==> config.mk <==
export PLATFORM = ihp-sg13g2
export DESIGN_NAME = midi_parser
export DESIGN_NICKNAME = d
export VERILOG_FILES = /design/src/rtl/midi_parser_pkg.sv /design/src/rtl/midi_parser.sv
export SDC_FILE = /design/constraint.sdc
export NUM_CORES = 1
export LEC_CHECK = 0
export BUFFER_PORTS_ARGS = -buffer_cell sg13g2_buf_4
export CAP_MARGIN = 10
export CORE_ASPECT_RATIO = 1.2
export CORE_MARGIN = 25
export CORE_UTILIZATION = 55
export CTS_CLUSTER_DIAMETER = 30
export DETAILED_ROUTE_END_ITERATION = 8
export MAX_ROUTING_LAYER = Metal4
export PLACE_DENSITY = 0.8
export SYNTH_ARGS = -nofsm -noshare
export SYNTH_HDL_FRONTEND = slang
export SYNTH_SLANG_ARGS = --single-unit
export TNS_END_PERCENT = 50
==> constraint.sdc <==
create_clock -name clk32 -period 1.18 [get_ports clk32]
set_input_delay 0.059 -clock clk32 [delete_from_list [all_inputs] [get_ports clk32]]
set_output_delay 0.059 -clock clk32 [all_outputs]
set_load 0.05 [all_outputs]
==> src/rtl/midi_parser_pkg.sv <==
// Shared constants and types for the MIDI channel-voice parser.
package midi_parser_pkg;

  localparam int unsigned BYTE_W = 8;
  localparam int unsigned DATA_W = 7;
  localparam int unsigned NIB_W  = 4;
  localparam int unsigned CHAN_W = 4;

  typedef enum logic [1:0] {
    ST_NOSTAT  = 2'd0,
    ST_WAIT_D1 = 2'd1,
    ST_WAIT_D2 = 2'd2,
    ST_SYSEX   = 2'd3
  } state_t;

  localparam logic [NIB_W-1:0] NIB_NOTE_OFF = 4'h8;
  localparam logic [NIB_W-1:0] NIB_NOTE_ON  = 4'h9;
  localparam logic [NIB_W-1:0] NIB_POLY_AT  = 4'hA;
  localparam logic [NIB_W-1:0] NIB_CTRL     = 4'hB;
  localparam logic [NIB_W-1:0] NIB_PROG     = 4'hC;
  localparam logic [NIB_W-1:0] NIB_CHAN_AT  = 4'hD;
  localparam logic [NIB_W-1:0] NIB_BEND     = 4'hE;

  localparam logic [BYTE_W-1:0] SYSEX_START = 8'hF0;
  localparam logic [BYTE_W-1:0] SYSEX_END   = 8'hF7;
  localparam logic [BYTE_W-1:0] RT_MIN      = 8'hF8;

  // Program change and channel pressure carry one data byte; the rest carry two.
  function automatic logic msg_two_bytes(input logic [NIB_W-1:0] nib);
    return !((nib == NIB_PROG) || (nib == NIB_CHAN_AT));
  endfunction

endpackage

==> src/rtl/midi_parser.sv <==
// Byte-stream MIDI parser: decodes note/pressure events with running status,
// skipping SysEx and realtime bytes.
module midi_parser
  import midi_parser_pkg::*;
(
  input  logic                clk32,
  input  logic                rst,
  input  logic [BYTE_W-1:0]   rx_data,
  input  logic                rx_valid,
  output logic                note_pressed,
  output logic                note_released,
  output logic                note_keypress,
  output logic                note_channelpress,
  output logic [DATA_W-1:0]   note_interface,
  output logic [DATA_W-1:0]   velocity,
  output logic [CHAN_W-1:0]   channel,
  output logic                parse_err
);

  state_t              state, state_nxt;
  logic [BYTE_W-1:0]   status, status_nxt;
  logic [DATA_W-1:0]   d1, d1_nxt;
  logic                pressed_nxt, released_nxt, keypress_nxt, chanpress_nxt, err_nxt;
  logic [DATA_W-1:0]   note_nxt, vel_nxt;
  logic [CHAN_W-1:0]   chan_nxt;
  logic                done;
  logic [DATA_W-1:0]   msg_d1, msg_d2;

  // State, running status and all outputs are registered together.
  always_ff @(posedge clk32 or negedge rst) begin
    if (!rst) begin
      state             <= ST_NOSTAT;
      status            <= '0;
      d1                <= '0;
      note_pressed      <= 1'b0;
      note_released     <= 1'b0;
      note_keypress     <= 1'b0;
      note_channelpress <= 1'b0;
      parse_err         <= 1'b0;
      note_interface    <= '0;
      velocity          <= '0;
      channel           <= '0;
    end else begin
      state             <= state_nxt;
      status            <= status_nxt;
      d1                <= d1_nxt;
      note_pressed      <= pressed_nxt;
      note_released     <= released_nxt;
      note_keypress     <= keypress_nxt;
      note_channelpress <= chanpress_nxt;
      parse_err         <= err_nxt;
      note_interface    <= note_nxt;
      velocity          <= vel_nxt;
      channel           <= chan_nxt;
    end
  end

  always_comb begin
    state_nxt     = state;
    status_nxt    = status;
    d1_nxt        = d1;
    pressed_nxt   = 1'b0;
    released_nxt  = 1'b0;
    keypress_nxt  = 1'b0;
    chanpress_nxt = 1'b0;
    err_nxt       = 1'b0;
    note_nxt      = note_interface;
    vel_nxt       = velocity;
    chan_nxt      = channel;
    done          = 1'b0;
    msg_d1        = '0;
    msg_d2        = '0;

    if (rx_valid) begin
      if (rx_data >= RT_MIN) begin
        // Realtime bytes are transparent to the parser.
      end else if (rx_data == SYSEX_START) begin
        state_nxt  = ST_SYSEX;
        status_nxt = '0;
      end else if (rx_data > SYSEX_START) begin
        // System common (including SysEx end) drops running status.
        state_nxt  = ST_NOSTAT;
        status_nxt = '0;
      end else if (rx_data[BYTE_W-1]) begin
        state_nxt  = ST_WAIT_D1;
        status_nxt = rx_data;
      end else begin
        case (state)
          ST_NOSTAT: err_nxt = 1'b1;
          ST_WAIT_D1: begin
            d1_nxt = rx_data[DATA_W-1:0];
            if (msg_two_bytes(status[BYTE_W-1 -: NIB_W])) begin
              state_nxt = ST_WAIT_D2;
            end else begin
              done   = 1'b1;
              msg_d1 = rx_data[DATA_W-1:0];
            end
          end
          ST_WAIT_D2: begin
            state_nxt = ST_WAIT_D1;
            done      = 1'b1;
            msg_d1    = d1;
            msg_d2    = rx_data[DATA_W-1:0];
          end
          default: ;
        endcase
      end
    end

    // Map the completed message onto the event outputs.
    if (done) begin
      case (status[BYTE_W-1 -: NIB_W])
        NIB_NOTE_OFF: begin
          released_nxt = 1'b1;
          note_nxt     = msg_d1;
          vel_nxt      = msg_d2;
          chan_nxt     = status[CHAN_W-1:0];
        end
        NIB_NOTE_ON: begin
          pressed_nxt  = (msg_d2 != '0);
          released_nxt = (msg_d2 == '0);
          note_nxt     = msg_d1;
          vel_nxt      = msg_d2;
          chan_nxt     = status[CHAN_W-1:0];
        end
        NIB_POLY_AT: begin
          keypress_nxt = 1'b1;
          note_nxt     = msg_d1;
          vel_nxt      = msg_d2;
          chan_nxt     = status[CHAN_W-1:0];
        end
        NIB_CHAN_AT: begin
          chanpress_nxt = 1'b1;
          note_nxt      = '0;
          vel_nxt       = msg_d1;
          chan_nxt      = status[CHAN_W-1:0];
        end
        default: ;
      endcase
    end
  end

endmodule
# Word-level counts from Yosys, hierarchy flattened
# Cells that the tools add are included.
[word_totals]
wordCells = 84
in_bits = 11
ramBits = 0
romBits = 0
out_inout_bits = 23
memories = 0
latchBits = 0
reg_bits = 40
[classes]
n_div = 0
addsub = 0
multipliers = 0
mux = 44
shifts = 0
n_eq_ne = 9
n_bitwise = 4
n_reduce_logical = 14
n_lt_le_gt_ge = 2
[ops]
columns = ["op", "count"]
rows = [
  ["$mux 7", 12],
  ["$pmux 7 s2", 3],
  ["$mux 8", 3],
  ["$eq 4x4->1 const B", 5],
  ["$mux 1", 19],
  ["$eq 8x8->1 const B", 1],
  ["$ge 8x8->1 const B", 1],
  ["$gt 8x8->1 const B", 1],
  ["$mux 2", 4],
  ["$logic_not 7->1", 1],
  ["$reduce_bool 7->1", 1],
  ["$reduce_and 6->1", 1],
  ["$ne 5x5->1 const B", 1],
  ["$reduce_bool 5->1", 1],
  ["$not 1->1", 4],
  ["$pmux 1 s2", 2],
  ["$pmux 2 s2", 1],
  ["$reduce_and 2->1", 2],
  ["$reduce_and 4->1", 1],
  ["$reduce_or 4->1", 1],
  ["$reduce_and 3->1", 1],
  ["$reduce_bool 3->1", 1],
  ["$reduce_or 3->1", 1],
  ["$eq 2x1->1 const B", 1],
  ["other kinds (4)", 4],
]

# Longest topological paths before layout
# Gate-level depths: netlist of run 1.
[logic_depth]
word_depth = 10
ltp_mapped = 7
mapped_depth_nobuf = 5

# Worst setup path before layout of run 1
# Ideal clock, no wire load.
[synth_path]
kind = "reg-to-reg"
start = "register state[1]"
end = "register velocity[2]"
stages_incl_launch_ff = 8
arrival_ps = 936
setup_ps = 121
t_required_ps = 1059
synth_period_minus_slack_ps = 1057
n_path_buf = 2
slack_ps = 123
cell_sequence = "dfrbpq_1 -> nor2b_2 -> nand2_2 -> nor3_1 -> o21ai_1 -> buf_4 -> buf_4 -> mux2_1"
[synth_between]
elab_chain_cells = 8
[synth_rtl]
columns = ["item", "line_no", "text"]
rows = [
  ["start, declared", "midi_parser.sv:20", "state_t state, state_nxt;"],
  ["start signal, assigned", "midi_parser.sv:44", "state <= state_nxt;"],
  ["$eq 2x2->1 or $eq 2x1->1 (tied branches)", "midi_parser.sv:88", "case (state)"],
  ["$pmux 7 s2 (tied with other cells)", "midi_parser.sv:88", ""],
  ["$mux 7 or $mux 1 (tied branches)", "midi_parser.sv:84", "end else if (rx_data[BYTE_W-1]) begin"],
  ["$mux 7 or $mux 1 (tied branches)", "midi_parser.sv:80", "end else if (rx_data > SYSEX_START) begin"],
  ["$mux 7 or $mux 1 (tied branches)", "midi_parser.sv:77", "end else if (rx_data == SYSEX_START) begin"],
  ["$mux 7 or $mux 1 (tied branches)", "midi_parser.sv:75", "if (rx_data >= RT_MIN) begin"],
  ["$mux 7 or $mux 1 (tied branches)", "midi_parser.sv:74", "if (rx_valid) begin"],
  ["$pmux 7 s2 or $reduce_and 2->1 (tied branches)", "-", ""],
  ["end signal, assigned", "midi_parser.sv:53", "velocity <= vel_nxt;"],
  ["end, declared", "midi_parser.sv:15", "output logic [DATA_W-1:0] velocity,"],
]
# Several ways; a longest one is shown, not always the timed one.
# A chain may end at the register's enable or synchronous reset.

# Worst setup path in the final report of run 1
[layout_path]
start = "register status[5]"
end = "register velocity[5]"
[layout_between]
elab_chain_cells = 10
[layout_rtl]
columns = ["item", "line_no", "text"]
rows = [
  ["start, declared", "midi_parser.sv:21", "logic [BYTE_W-1:0] status, status_nxt;"],
  ["start signal, assigned", "midi_parser.sv:45", "status <= status_nxt;"],
  ["$eq 4x4->1, on equally long branches", "midi_parser_pkg.sv:30, midi_parser.sv:112", ""],
  ["$logic_or 1x1->1", "midi_parser_pkg.sv:30", "return !((nib == NIB_PROG) || (nib == NIB_CHAN_AT));"],
  ["$mux 7 or $mux 1 (tied branches)", "midi_parser.sv:92", "if (msg_two_bytes(status[BYTE_W-1 -: NIB_W])) begin"],
  ["$pmux 7 s2 or $pmux 1 s2 (tied branches)", "midi_parser.sv:88", ""],
  ["$mux 7 or $mux 1 (tied branches)", "midi_parser.sv:84", ""],
  ["$mux 7 or $mux 1 (tied branches)", "midi_parser.sv:80", ""],
  ["$mux 7 or $mux 1 (tied branches)", "midi_parser.sv:77", ""],
  ["$mux 7 or $mux 1 (tied branches)", "midi_parser.sv:75", ""],
  ["$mux 7 or $mux 1 (tied branches)", "midi_parser.sv:74", ""],
  ["$pmux 7 s2 or $reduce_and 2->1 (tied branches)", "-", ""],
]
# Several ways; a longest one is shown, not always the timed one.

==> results of run 1 <==
-- worst max-delay path: stages (launching register included) --
cell	delay [ps]
dfrbpq_2	210
buf_1	80
inv_1	60
nand2_1	50
a21oi_1	50
o21ai_1	180
buf_4	190
mux2_1	170
-- metal layers --
metal	part of all wire (%)	vias to the layer above	global-route usage [%]
Metal1	-	798	-
Metal2	54	709	14.9
Metal3	41	60	8.51
Metal4	5.3	0	0
Metal5	0	-	-
-- registers in the layout, summed over array words and instances (netlist names) --
signal             cells
status                 8
state                  2
velocity               7
d1                     7
note_keypress          1
note_pressed           1
note_channelpress      1
note_released          1
note_interface         7
parse_err              1
channel                4
-- where the power goes --
group	switching, W	internal, W
logic	0.000629	0.000428
registers	0.000165	0.00235
clock network	0.000288	0.000279
total	0.00108	0.00305
-- cells in the final DEF, fill, tap and decap left out --
| cell type | synthesis | routed |
|---|---|---|
| nor2_1 | 12 | 12 |
| nand2_2 | 1 | 1 |
| and2_1 | 1 | 1 |
| a221oi_1 | 1 | 1 |
| dlygate4sd3_1 | 0 | 1 |
| and4_1 | 2 | 2 |
| or2_1 | 1 | 1 |
| nand3_1 | 14 | 14 |
| a21oi_1 | 7 | 7 |
| nor4_2 | 1 | 1 |
| nor2b_2 | 2 | 3 |
| nor3_1 | 3 | 3 |
| a21oi_2 | 1 | 1 |
| a22oi_1 | 7 | 7 |
| nand2_1 | 12 | 12 |
| nor4_1 | 2 | 2 |
| mux2_1 | 12 | 12 |
| dfrbpq_2 | 0 | 4 |
| a21o_1 | 9 | 9 |
| o21ai_1 | 23 | 23 |
| buf_4 | 2 | 43 |
| and3_1 | 1 | 1 |
| nand4_1 | 3 | 3 |
| nand2b_1 | 2 | 2 |
| buf_1 | 5 | 22 |
| inv_1 | 15 | 15 |
| dfrbpq_1 | 40 | 36 |
| buf_2 | 2 | 4 |
| nand3b_1 | 1 | 1 |
-- through the flow --
stage / setup WS (ps) / TNS, ps / std cells
finish: 80.5 / 0 / 244
global route: -2.46 / -2.46 / 244
CTS: 17.4 / 0 / 236
detailed placement: 12.1 / 0 / 227
global placement: 51.2 / 0 / 227
floorplan: 123 / 0 / 183
-- cell type report --
class	instances	share of cell area [%]
sequential	40	47.5
multi-input combinational	119	30.3
timing repair buffer	61	17.1
clock buffer	9	3.16
inverter	15	1.97
-- worst max-delay path by stage --
stage / from / to / cells after the start
3_3_place_gp: state[1] / velocity[0] / 6
3_5_place_dp: state[1] / velocity[4] / 6
2_1_floorplan: state[1] / velocity[2] / 7
5_1_grt: status[5] / velocity[1] / 7
6_report: status[5] / velocity[5] / 7
4_1_cts: state[1] / velocity[3] / 6
-- kinds of logic after synthesis --
logic type / after synthesis / synth area share (%)
AND/OR/NAND/NOR: 59 / 16.0
buffers and inverters: 24 / 4.89
multiplexers: 12 / 6.45
AO/OA/AOI/OAI: 48 / 14.6
flip-flops: 40 / 58.1
-- repair_timing --
item / in CTS / in global routing
gates cloned: 0 / 0
hold buffers: 0 / 1
setup buffers: 0 / 7
pin swaps: 0 / 5
hold endpoints to repair: 0 / 1
gates resized for setup: 2 / 7
setup endpoints to repair: 6 / 18
==> summary.txt, run 1 <==
Run status
  • Status: finished, final reports clean

Critical path
  • Type of origin of the critical path: register
  • RR Endpoint: velocity[5]
  • R2R cell count: 7
  • Critical path type: register to register
  • CP required: 1280 ps
  • Worst r2r src: status[5]
  • Worst setup EP type: register
  • Worst EP arrival: ~1200 ps
  • R2R setup slack: 80 ps
  • CP max FO: 8

Cells and area
  • Layout Area Growth over Synthesis: 22.6%
  • Filler cells: between 200 and 300
  • Fin nets: approximately 260
  • Fin area: 0.00414 mm²
  • Final core occ: 70.1%
  • Multi-input combinational cell area: approximately 0.0013 mm²
  • Ant diodes: 0
  • Share of cells above drive strength 1: about a quarter
  • Register area: about 0.0020 mm²

Power and ir drop
  • Final Power: around 0.0041 W
  • Power Density: ~1000 mW/mm²
  • Max VDD drop: 6.71 mV
  • Static Leak: between 100 and 150 nW

STA
  • Tightest Pin Transition: 333 ps
  • Period utilisation layout: ~93%
  • Min Tclk post-route: between 1000 and 1500 ps
  • Fin Hold WS: 26.7 ps
  • Slew headroom: approximately 87%
  • Setup violators final: 0
  • Max frequency: 910 MHz
  • Max-fanout violation count: 0
  • Final hold vios: 0
  • Final Slew Violations: 0
  • Clock skew: between 5 and 6 ps

Drt
  • DRT Wirelength: ~6600 µm
  • Antenna viol nets, final: 0
  • Post-DR vias/cell: between 6 and 7
  • Routed wl Metal3: 2720 µm
  • Pre-Repair DR Iteration Count: 4
  • Drt drc: 0
  • Routed length on Metal2: approximately 3600 µm
  • Metal4 wire length: between 300 and 400 µm
  • First DRT Iteration DRCs: between 80 and 90
  • Vias: 1567
  • DR WL/cell: roughly 27 µm

Clocking
  • Number of CTS-inserted buffers: 9
  • Clock Latency Late Sink: 220 ps
  • H-tree depth: 3
  • Clk sinks: 40
  • Clock Root Buffer: buf_4
  • Clock Pin Slew Worst Setup and Hold Paths: 40 ps
  • TritonCTS clock tree: built
  • Max clock buf depth: 2

Die
  • Site Rows: 22
  • Tapcell Cnt: 0
  • Area of the die: between 0.015 and 0.02 mm²
  • Die height: 136 µm
  • Initial Util: a little under three fifths
  • Boundary Pins: 34
  • DIE WIDTH: ~120 µm
  • Core area: about 0.006 mm²

Yosys
  • Main area contributors after synthesis: dfrbpq_1 (58%), mux2_1 (6.5%), o21ai_1 (6.2%)
  • Most frequent cell after synthesis: dfrbpq_1
  • Synth cell types: 28
  • Part of the Yosys area used for sequential elements: slightly below 60%
  • Syn Area/Cell: around 18 µm²
  • Net Count, Synth: around 190
  • Post-Synthesis Cells: 183
  • Main synth FF type: dfrbpq_1
  • Mapped Area: 0.00337 mm²
  • Commonest cells in the netlist: dfrbpq_1 (40), o21ai_1 (23), inv_1 (15)
  • Yosys top cell by area: dfrbpq_1
  • Synth Warn #: 1
  • Synthesized flop and latch total: 40
  • Yosys top cell area share: between 50% and 60%

Global route
  • Largest net degree at the start of global routing: 9
  • First-pass GRT wire length: around 10000 µm
  • Initial antenna violation count: 0
  • Total overflow reported by the global router: 0
  • Vias in the first global route: ~1600
  • GRT Overall Usage: 7.88%

Flow run
  • Max-cap violations: 0

Worst hold path
  • Hold EP: status[1]
  • HP Start: rx_data[1]
  • Type of the worst min-delay path: input port to register
  • Worst Hold Path Cells: 3

Placed design
  • Post-DP Area: 0.00392 mm²
  • Port buffer count: 33
  • GP Congestion: 0.568
  • Post-detail-place hpwl: 5100 µm
No activity file was read; power rests on OpenSTA's default activity.
==> run 2, diff against run 1 <==
--- a/config.mk
+++ b/config.mk
@@ -13,4 +13,5 @@
 export CTS_CLUSTER_DIAMETER = 30
 export DETAILED_ROUTE_END_ITERATION = 8
+export HOLD_SLACK_MARGIN = 0.12
 export MAX_ROUTING_LAYER = Metal4
 export PLACE_DENSITY = 0.8
==> constraint.sdc (replaced) <==
create_clock -name clk32 -period 1.18 [get_ports clk32]
set_input_delay 0.118 -clock clk32 [delete_from_list [all_inputs] [get_ports clk32]]
set_output_delay 0.118 -clock clk32 [all_outputs]
set_load 0.05 [all_outputs]
==> summary.txt, run 2 (synthesized netlist as in run 1, its figures left out) <==
Global route
  • Initial antenna violation count: 0 (unchanged)
  • GRT Overall Usage: 8.39% (+0.51 points)
  • First-pass GRT wire length: 10600 µm (+4.2%)
  • GRT busiest layer: Metal2
  • Metal2 Use GR: 16.3% (+1.4 points)
  • Vias in the first global route: 1692 (+6.6%)
  • Metal4 Use GR: 0.0869% (+0.087 points)
  • Total overflow reported by the global router: 0 (unchanged)
  • Largest net degree at the start of global routing: 9 (unchanged)
  • Metal3 GRT Util: 8.69% (+0.18 points)

Flow run
  • Max-cap violations: 0 (unchanged)

STA
  • Period utilisation layout: 95.3% (+2.2 points)
  • Setup violators final: 0 (unchanged)
  • Tightest Pin Transition: 229 ps (-104 ps)
  • Final hold vios: 0 (unchanged)
  • Min Tclk post-route: 1120 ps (+25.4 ps)
  • Clock skew: 7.04 ps (+1.42 ps)
  • Max frequency: 889 MHz (-2.3%)
  • RSZ-0062 raised after global routing: true
  • Final Slew Violations: 0 (unchanged)
  • Slew headroom: 90.9% (+4.1 points)
  • Max-fanout violation count: 0 (unchanged)

Cells and area
  • Layout Area Growth over Synthesis: 27.1%
  • Multi-input combinational cell area: 0.00128 mm² (+2.0%)
  • Most common cell after layout, fill and taps aside: buf_4
  • Register area: 0.00197 mm² (about the same)
  • Ant diodes: 0 (unchanged)
  • Most frequent cells in the layout: buf_4 (43), dfrbpq_1 (35), o21ai_1 (23)
  • Largest register by flop count: status
  • Number of flip-flops in the largest register: 8 (unchanged)
  • Fin nets: 265 (+3.1%)
  • Share of cells above drive strength 1: 25.0% (+1.6 points)
  • Final core occ: 72.6% (+2.5 points)
  • Filler cells: 249 (-11%)

Clocking
  • Clock Latency Late Sink: 230 ps (about the same)
  • Clock Pin Slew Worst Setup and Hold Paths: 40 ps (about the same)
  • Max clock buf depth: 2 (unchanged)
  • Number of CTS-inserted buffers: 9 (unchanged)
  • Clock Root Buffer: buf_4
  • TritonCTS clock tree: built
  • H-tree depth: 3 (unchanged)
  • Clk sinks: 40 (unchanged)

Die
  • Core area: 0.00591 mm² (unchanged)
  • Initial Util: 57.1% (unchanged)
  • Tapcell Cnt: 0 (unchanged)
  • Area of the die: 0.0165 mm² (unchanged)
  • Site Rows: 22 (unchanged)
  • Boundary Pins: 34 (unchanged)
  • DIE WIDTH: 122 µm (unchanged)
  • Die height: 136 µm (unchanged)

Critical path
  • R2R setup slack: 60 ps (-30 ps)
  • CP max FO: 8 (unchanged)
  • RR Endpoint: velocity[5]
  • Worst r2r src: state[1]
  • Worst setup EP type: register
  • R2R cell count: 6 (-1)
  • CP required: 1280 ps (about the same)
  • Critical path type: register to register
  • Worst EP arrival: 1230 ps (+30 ps)
  • Type of origin of the critical path: register

Drt
  • Post-DR vias/cell: 6.44 (+0.35%)
  • Metal4 wire length: 266 µm (-24%)
  • Routed length on Metal2: 3670 µm (+2.8%)
  • DR WL/cell: 26.8 µm (-1.4%)
  • Vias: 1624 (+3.6%)
  • Antenna viol nets, final: 0 (unchanged)
  • Drt drc: 0 (unchanged)
  • First DRT Iteration DRCs: 171 (+100%)
  • Routed wl Metal3: 2830 µm (+4.0%)
  • Pre-Repair DR Iteration Count: 4 (unchanged)
  • DRT Wirelength: 6760 µm (+1.9%)

Power and ir drop
  • Final Power: 0.00415 W (+0.35%)
  • Static Leak: 136 nW (-1.6%)
  • Max VDD drop: 10.3 mV (+54%)
  • Power Density: 967 mW/mm² (-3.2%)

Worst hold path
  • Hold EP: d1[3]
  • Worst Hold Path Cells: 3 (unchanged)
  • HP Start: rx_data[3]
  • Type of the worst min-delay path: input port to register

Placed design
  • Port buffer count: 33 (unchanged)
  • Post-detail-place hpwl: 5170 µm (+1.4%)
  • GP Congestion: 0.569 (+0.26%)

Run status
  • Status: finished, final reports clean
[run 2: critical path, stage by stage (launching register included)]
cell and delay [ps]:
dfrbpq_2 210, nor2b_2 100, nand2_2 70, a21oi_2 60
o21ai_1 190, buf_4 190, mux2_1 180
[run 2: power breakdown]
part	total, W	switching [W]	internal (W)
Combinational	0.00107	0.000631	0.000440
Sequential	0.00252	0.000166	0.00235
Clock	0.000563	0.000284	0.000279
[run 2: how the worst max path moves through the flow]
| stage | from | to | slack, ps | depth (start not counted) |
|---|---|---|---|---|
| floorplan | state[1] | velocity[2] | 120 | 7 |
| global placement | state[1] | velocity[0] | 50 | 6 |
| detailed placement | state[1] | velocity[2] | -20 | 6 |
| CTS | state[1] | velocity[4] | 1 | 6 |
| global route | status[6] | velocity[2] | -5 | 5 |
| finish | state[1] | velocity[5] | 60 | 6 |
[run 2: per-layer routing]
metal	vias to the layer above	part of all wire (%)
Metal5	-	0
Metal1	812	-
Metal2	749	54
Metal3	63	42
Metal4	0	3.9
[run 2: layout make-up]
type / instances / area share, %
repair buffers: 69 / 19.3
clock buffers: 9 / 3.05
inverters: 15 / 1.90
flip-flops and latches: 40 / 45.9
multi-input cells: 119 / 29.8
[run 2: per-stage QoR]
step	TNS [ps]	instance area (µm²)	setup slack, ps	hold WS (ps)	cells
after floorplan	0	3370	123	215	183
after global placement	0	3920	49.0	287	227
after detailed placement	-127	3920	-23.3	296	227
after CTS	0	4190	0.999	123	244
after global routing	-4.92	4290	-4.92	160	252
final	0	4290	55.1	165	252
[run 2: timing repair]
action                                 4_1_cts  5_1_grt
hold buffers                                 8        1
gates resized for setup                      2       13
setup endpoints to repair                   13       19
setup buffers                                0        8
pin swaps                                    1        5
endpoints found under the hold margin       13        1
==> run 3, diff against run 2 <==
Settings changed: CORE_UTILIZATION 55 to 56, PLACE_DENSITY 0.8 to 0.9.
Clock period 1.18 ns to 1.5 ns, I/O delays scaled along.
==> summary.txt, run 3 (synthesized netlist as in run 1, its figures left out) <==
Cells and area
  • Number of flip-flops in the largest register: 8 (unchanged)
  • Final core occ: 70.8% (-1.8 points)
  • Share of cells above drive strength 1: 20.5% (-4.5 points)
  • Final Non-Filler Cells: 239 (-5.2%)
  • Largest register by flop count: status
  • Layout Area Growth over Synthesis: 22.3%
  • Fin nets: 252 (-4.9%)
  • Most frequent cells in the layout: buf_4 (42), dfrbpq_1 (40), o21ai_1 (23)
  • Ant diodes: 0 (unchanged)
  • Most common cell after layout, fill and taps aside: buf_4

Clocking
  • Clk sinks: 40 (unchanged)
  • Clock Latency Late Sink: 220 ps (about the same)
  • Clock Root Buffer: buf_4
  • H-tree depth: 3 (unchanged)
  • Clock Pin Slew Worst Setup and Hold Paths: 40 ps (about the same)
  • Post-CTS Resized: 0 (-2)
  • Number of CTS-inserted buffers: 9 (unchanged)
  • Max clock buf depth: 2 (unchanged)
  • TritonCTS clock tree: built
  • Post-CTS Setup Repair Bufs: 0 (unchanged)

Global route
  • Vias in the first global route: 1590 (-6.0%)
  • Initial antenna violation count: 0 (unchanged)
  • Largest net degree at the start of global routing: 9 (unchanged)
  • GRT Overall Usage: 7.83% (-0.56 points)
  • Total overflow reported by the global router: 0 (unchanged)
  • First-pass GRT wire length: 9950 µm (-6.4%)

STA
  • Tightest Pin Transition: 380 ps (+151 ps)
  • Fin Hold WS: 135 ps (-30.5 ps)
  • Final hold vios: 0 (unchanged)
  • Fin Setup TNS: 0 ps (unchanged)
  • Setup violators final: 0 (unchanged)
  • Clock skew: 7.21 ps (+0.165 ps)
  • RSZ-0062 raised after global routing: false
  • Max frequency: between 700 and 800 MHz
  • Period utilisation layout: between 90% and 100%
  • Slew headroom: 84.8% (-6.0 points)
  • Max-fanout violation count: 0 (unchanged)
  • Final Slew Violations: 0 (unchanged)
  • Min Tclk post-route: ~1400 ps

Critical path
  • Cell mode on critical path: buf_1
  • CP required: 1600 ps (+320 ps)
  • Type of origin of the critical path: input port
  • Critical path type: input port to register
  • Worst setup EP type: register
  • Crit-path max cell delay: 350 ps (+140 ps)
  • CP max FO: 6 (-2)
  • Worst EP arrival: 1500 ps (+270 ps)
  • Cell breakdown of the critical path: dlygate4sd3_1, buf_4, nor2b_2, nand2_2, nor3_1, o21ai_1, buf_1, buf_1, mux2_1
  • Crit path max-delay cell type: dlygate4sd3_1

Power and ir drop
  • Power Density: 779 mW/mm² (-20%)
  • Final Power: 0.00321 W (-23%)
  • Static Leak: 134 nW (-1.2%)
  • Max VDD drop: 7.30 mV (-29%)

Die
  • Tapcell Cnt: 0 (unchanged)
  • Die height: 135 µm (-0.57%)
  • Area of the die: 0.0163 mm² (-1.1%)
  • Site Rows: 22 (unchanged)
  • Initial Util: 57.9% (+0.78 points)
  • Core area: 0.00583 mm² (-1.4%)
  • DIE WIDTH: 121 µm (-0.53%)
  • Boundary Pins: 34 (unchanged)

Drt
  • Pre-Repair DR Iteration Count: 4 (unchanged)
  • First DRT Iteration DRCs: 181 (+5.8%)
  • Vias: 1544 (-4.9%)
  • Drt drc: 0 (unchanged)
  • Antenna viol nets, final: 0 (unchanged)
  • DR WL/cell: 25.7 µm (-4.2%)
  • Post-DR vias/cell: 6.46 (+0.25%)
  • DRT Wirelength: 6140 µm (-9.1%)

Run status
  • Status: finished, final reports clean

Placed design
  • Placed insts: 224 (-1.3%)
  • Post-detail-place hpwl: 4790 µm (-7.3%)
  • Port buffer count: 33 (unchanged)
  • GP Congestion: 0.601 (+5.6%)

Flow run
  • Max-cap violations: 0 (unchanged)

Worst hold path
  • Type of the worst min-delay path: input port to register
==> run 3: cell types whose count changed in the layout (fill, tap and decap cells not counted), moves of 2 or more <==
cell           before  now
dfrbpq_1           35   40
buf_2               5    2
dlygate4sd3_1       8    6
buf_1              22   15
dfrbpq_2            5    0
==> run 3: final timing paths <==
path,depth (start not counted),endpoint,slack [ps],startpoint
max in group asynchronous,4,note_released,590,rst
worst min register to register,1,parse_err,300,state[0]
worst max-delay path,9,velocity[5],100,rx_valid
worst min-delay path,3,status[4],130,rx_data[4]
worst max register to register,7,velocity[5],200,state[1]
min in group asynchronous,2,note_interface[6],490,rst
==> run 3: metal layers <==
metal   up-vias  wire, µm  GRT usage, %
Metal3       66      2680          8.52
Metal2      690      3120          14.6
Metal4        0       345         0.205
Metal1      788         -             -
Metal5        -         0             -
==> run 3: critical path: cells and delay by family <==
| kind | cells | cell delay, ps |
|---|---|---|
| multiplexers | 1 | 170 |
| buffers and inverters | 4 | 750 |
| AO/OA/AOI/OAI | 1 | 100 |
| AND/OR/NAND/NOR | 3 | 340 |
==> run 3: final cells by class <==
class	count	area [µm²]
flip-flops and latches	40	1960
fillers	269	1700
multi-input cells	119	1250
repair buffers	56	704
clock buffers	9	131
inverters	15	81.6
==> run 3: power by group <==
group	switching [W]	internal, W	total, W
combinational	0.000479	0.000326	0.000805
sequential	0.000123	0.00184	0.00197
clock	0.000222	0.000220	0.000442
total	0.000824	0.00239	0.00321
==> run 3: repair_timing <==
item	CTS	global route
setup endpoints to repair	0	0
endpoints found under the hold margin	7	0
hold buffers	6	0
==> run 3: per-stage QoR <==
| stage | cell area (µm²) | worst slack, ps |
|---|---|---|
| 6_report | 4130 | 103 |
| 3_5_place_dp | 3900 | 244 |
| 3_3_place_gp | 3900 | 306 |
| 5_1_grt | 4130 | 26.2 |
| 4_1_cts | 4130 | 143 |
| 2_1_floorplan | 3370 | 443 |
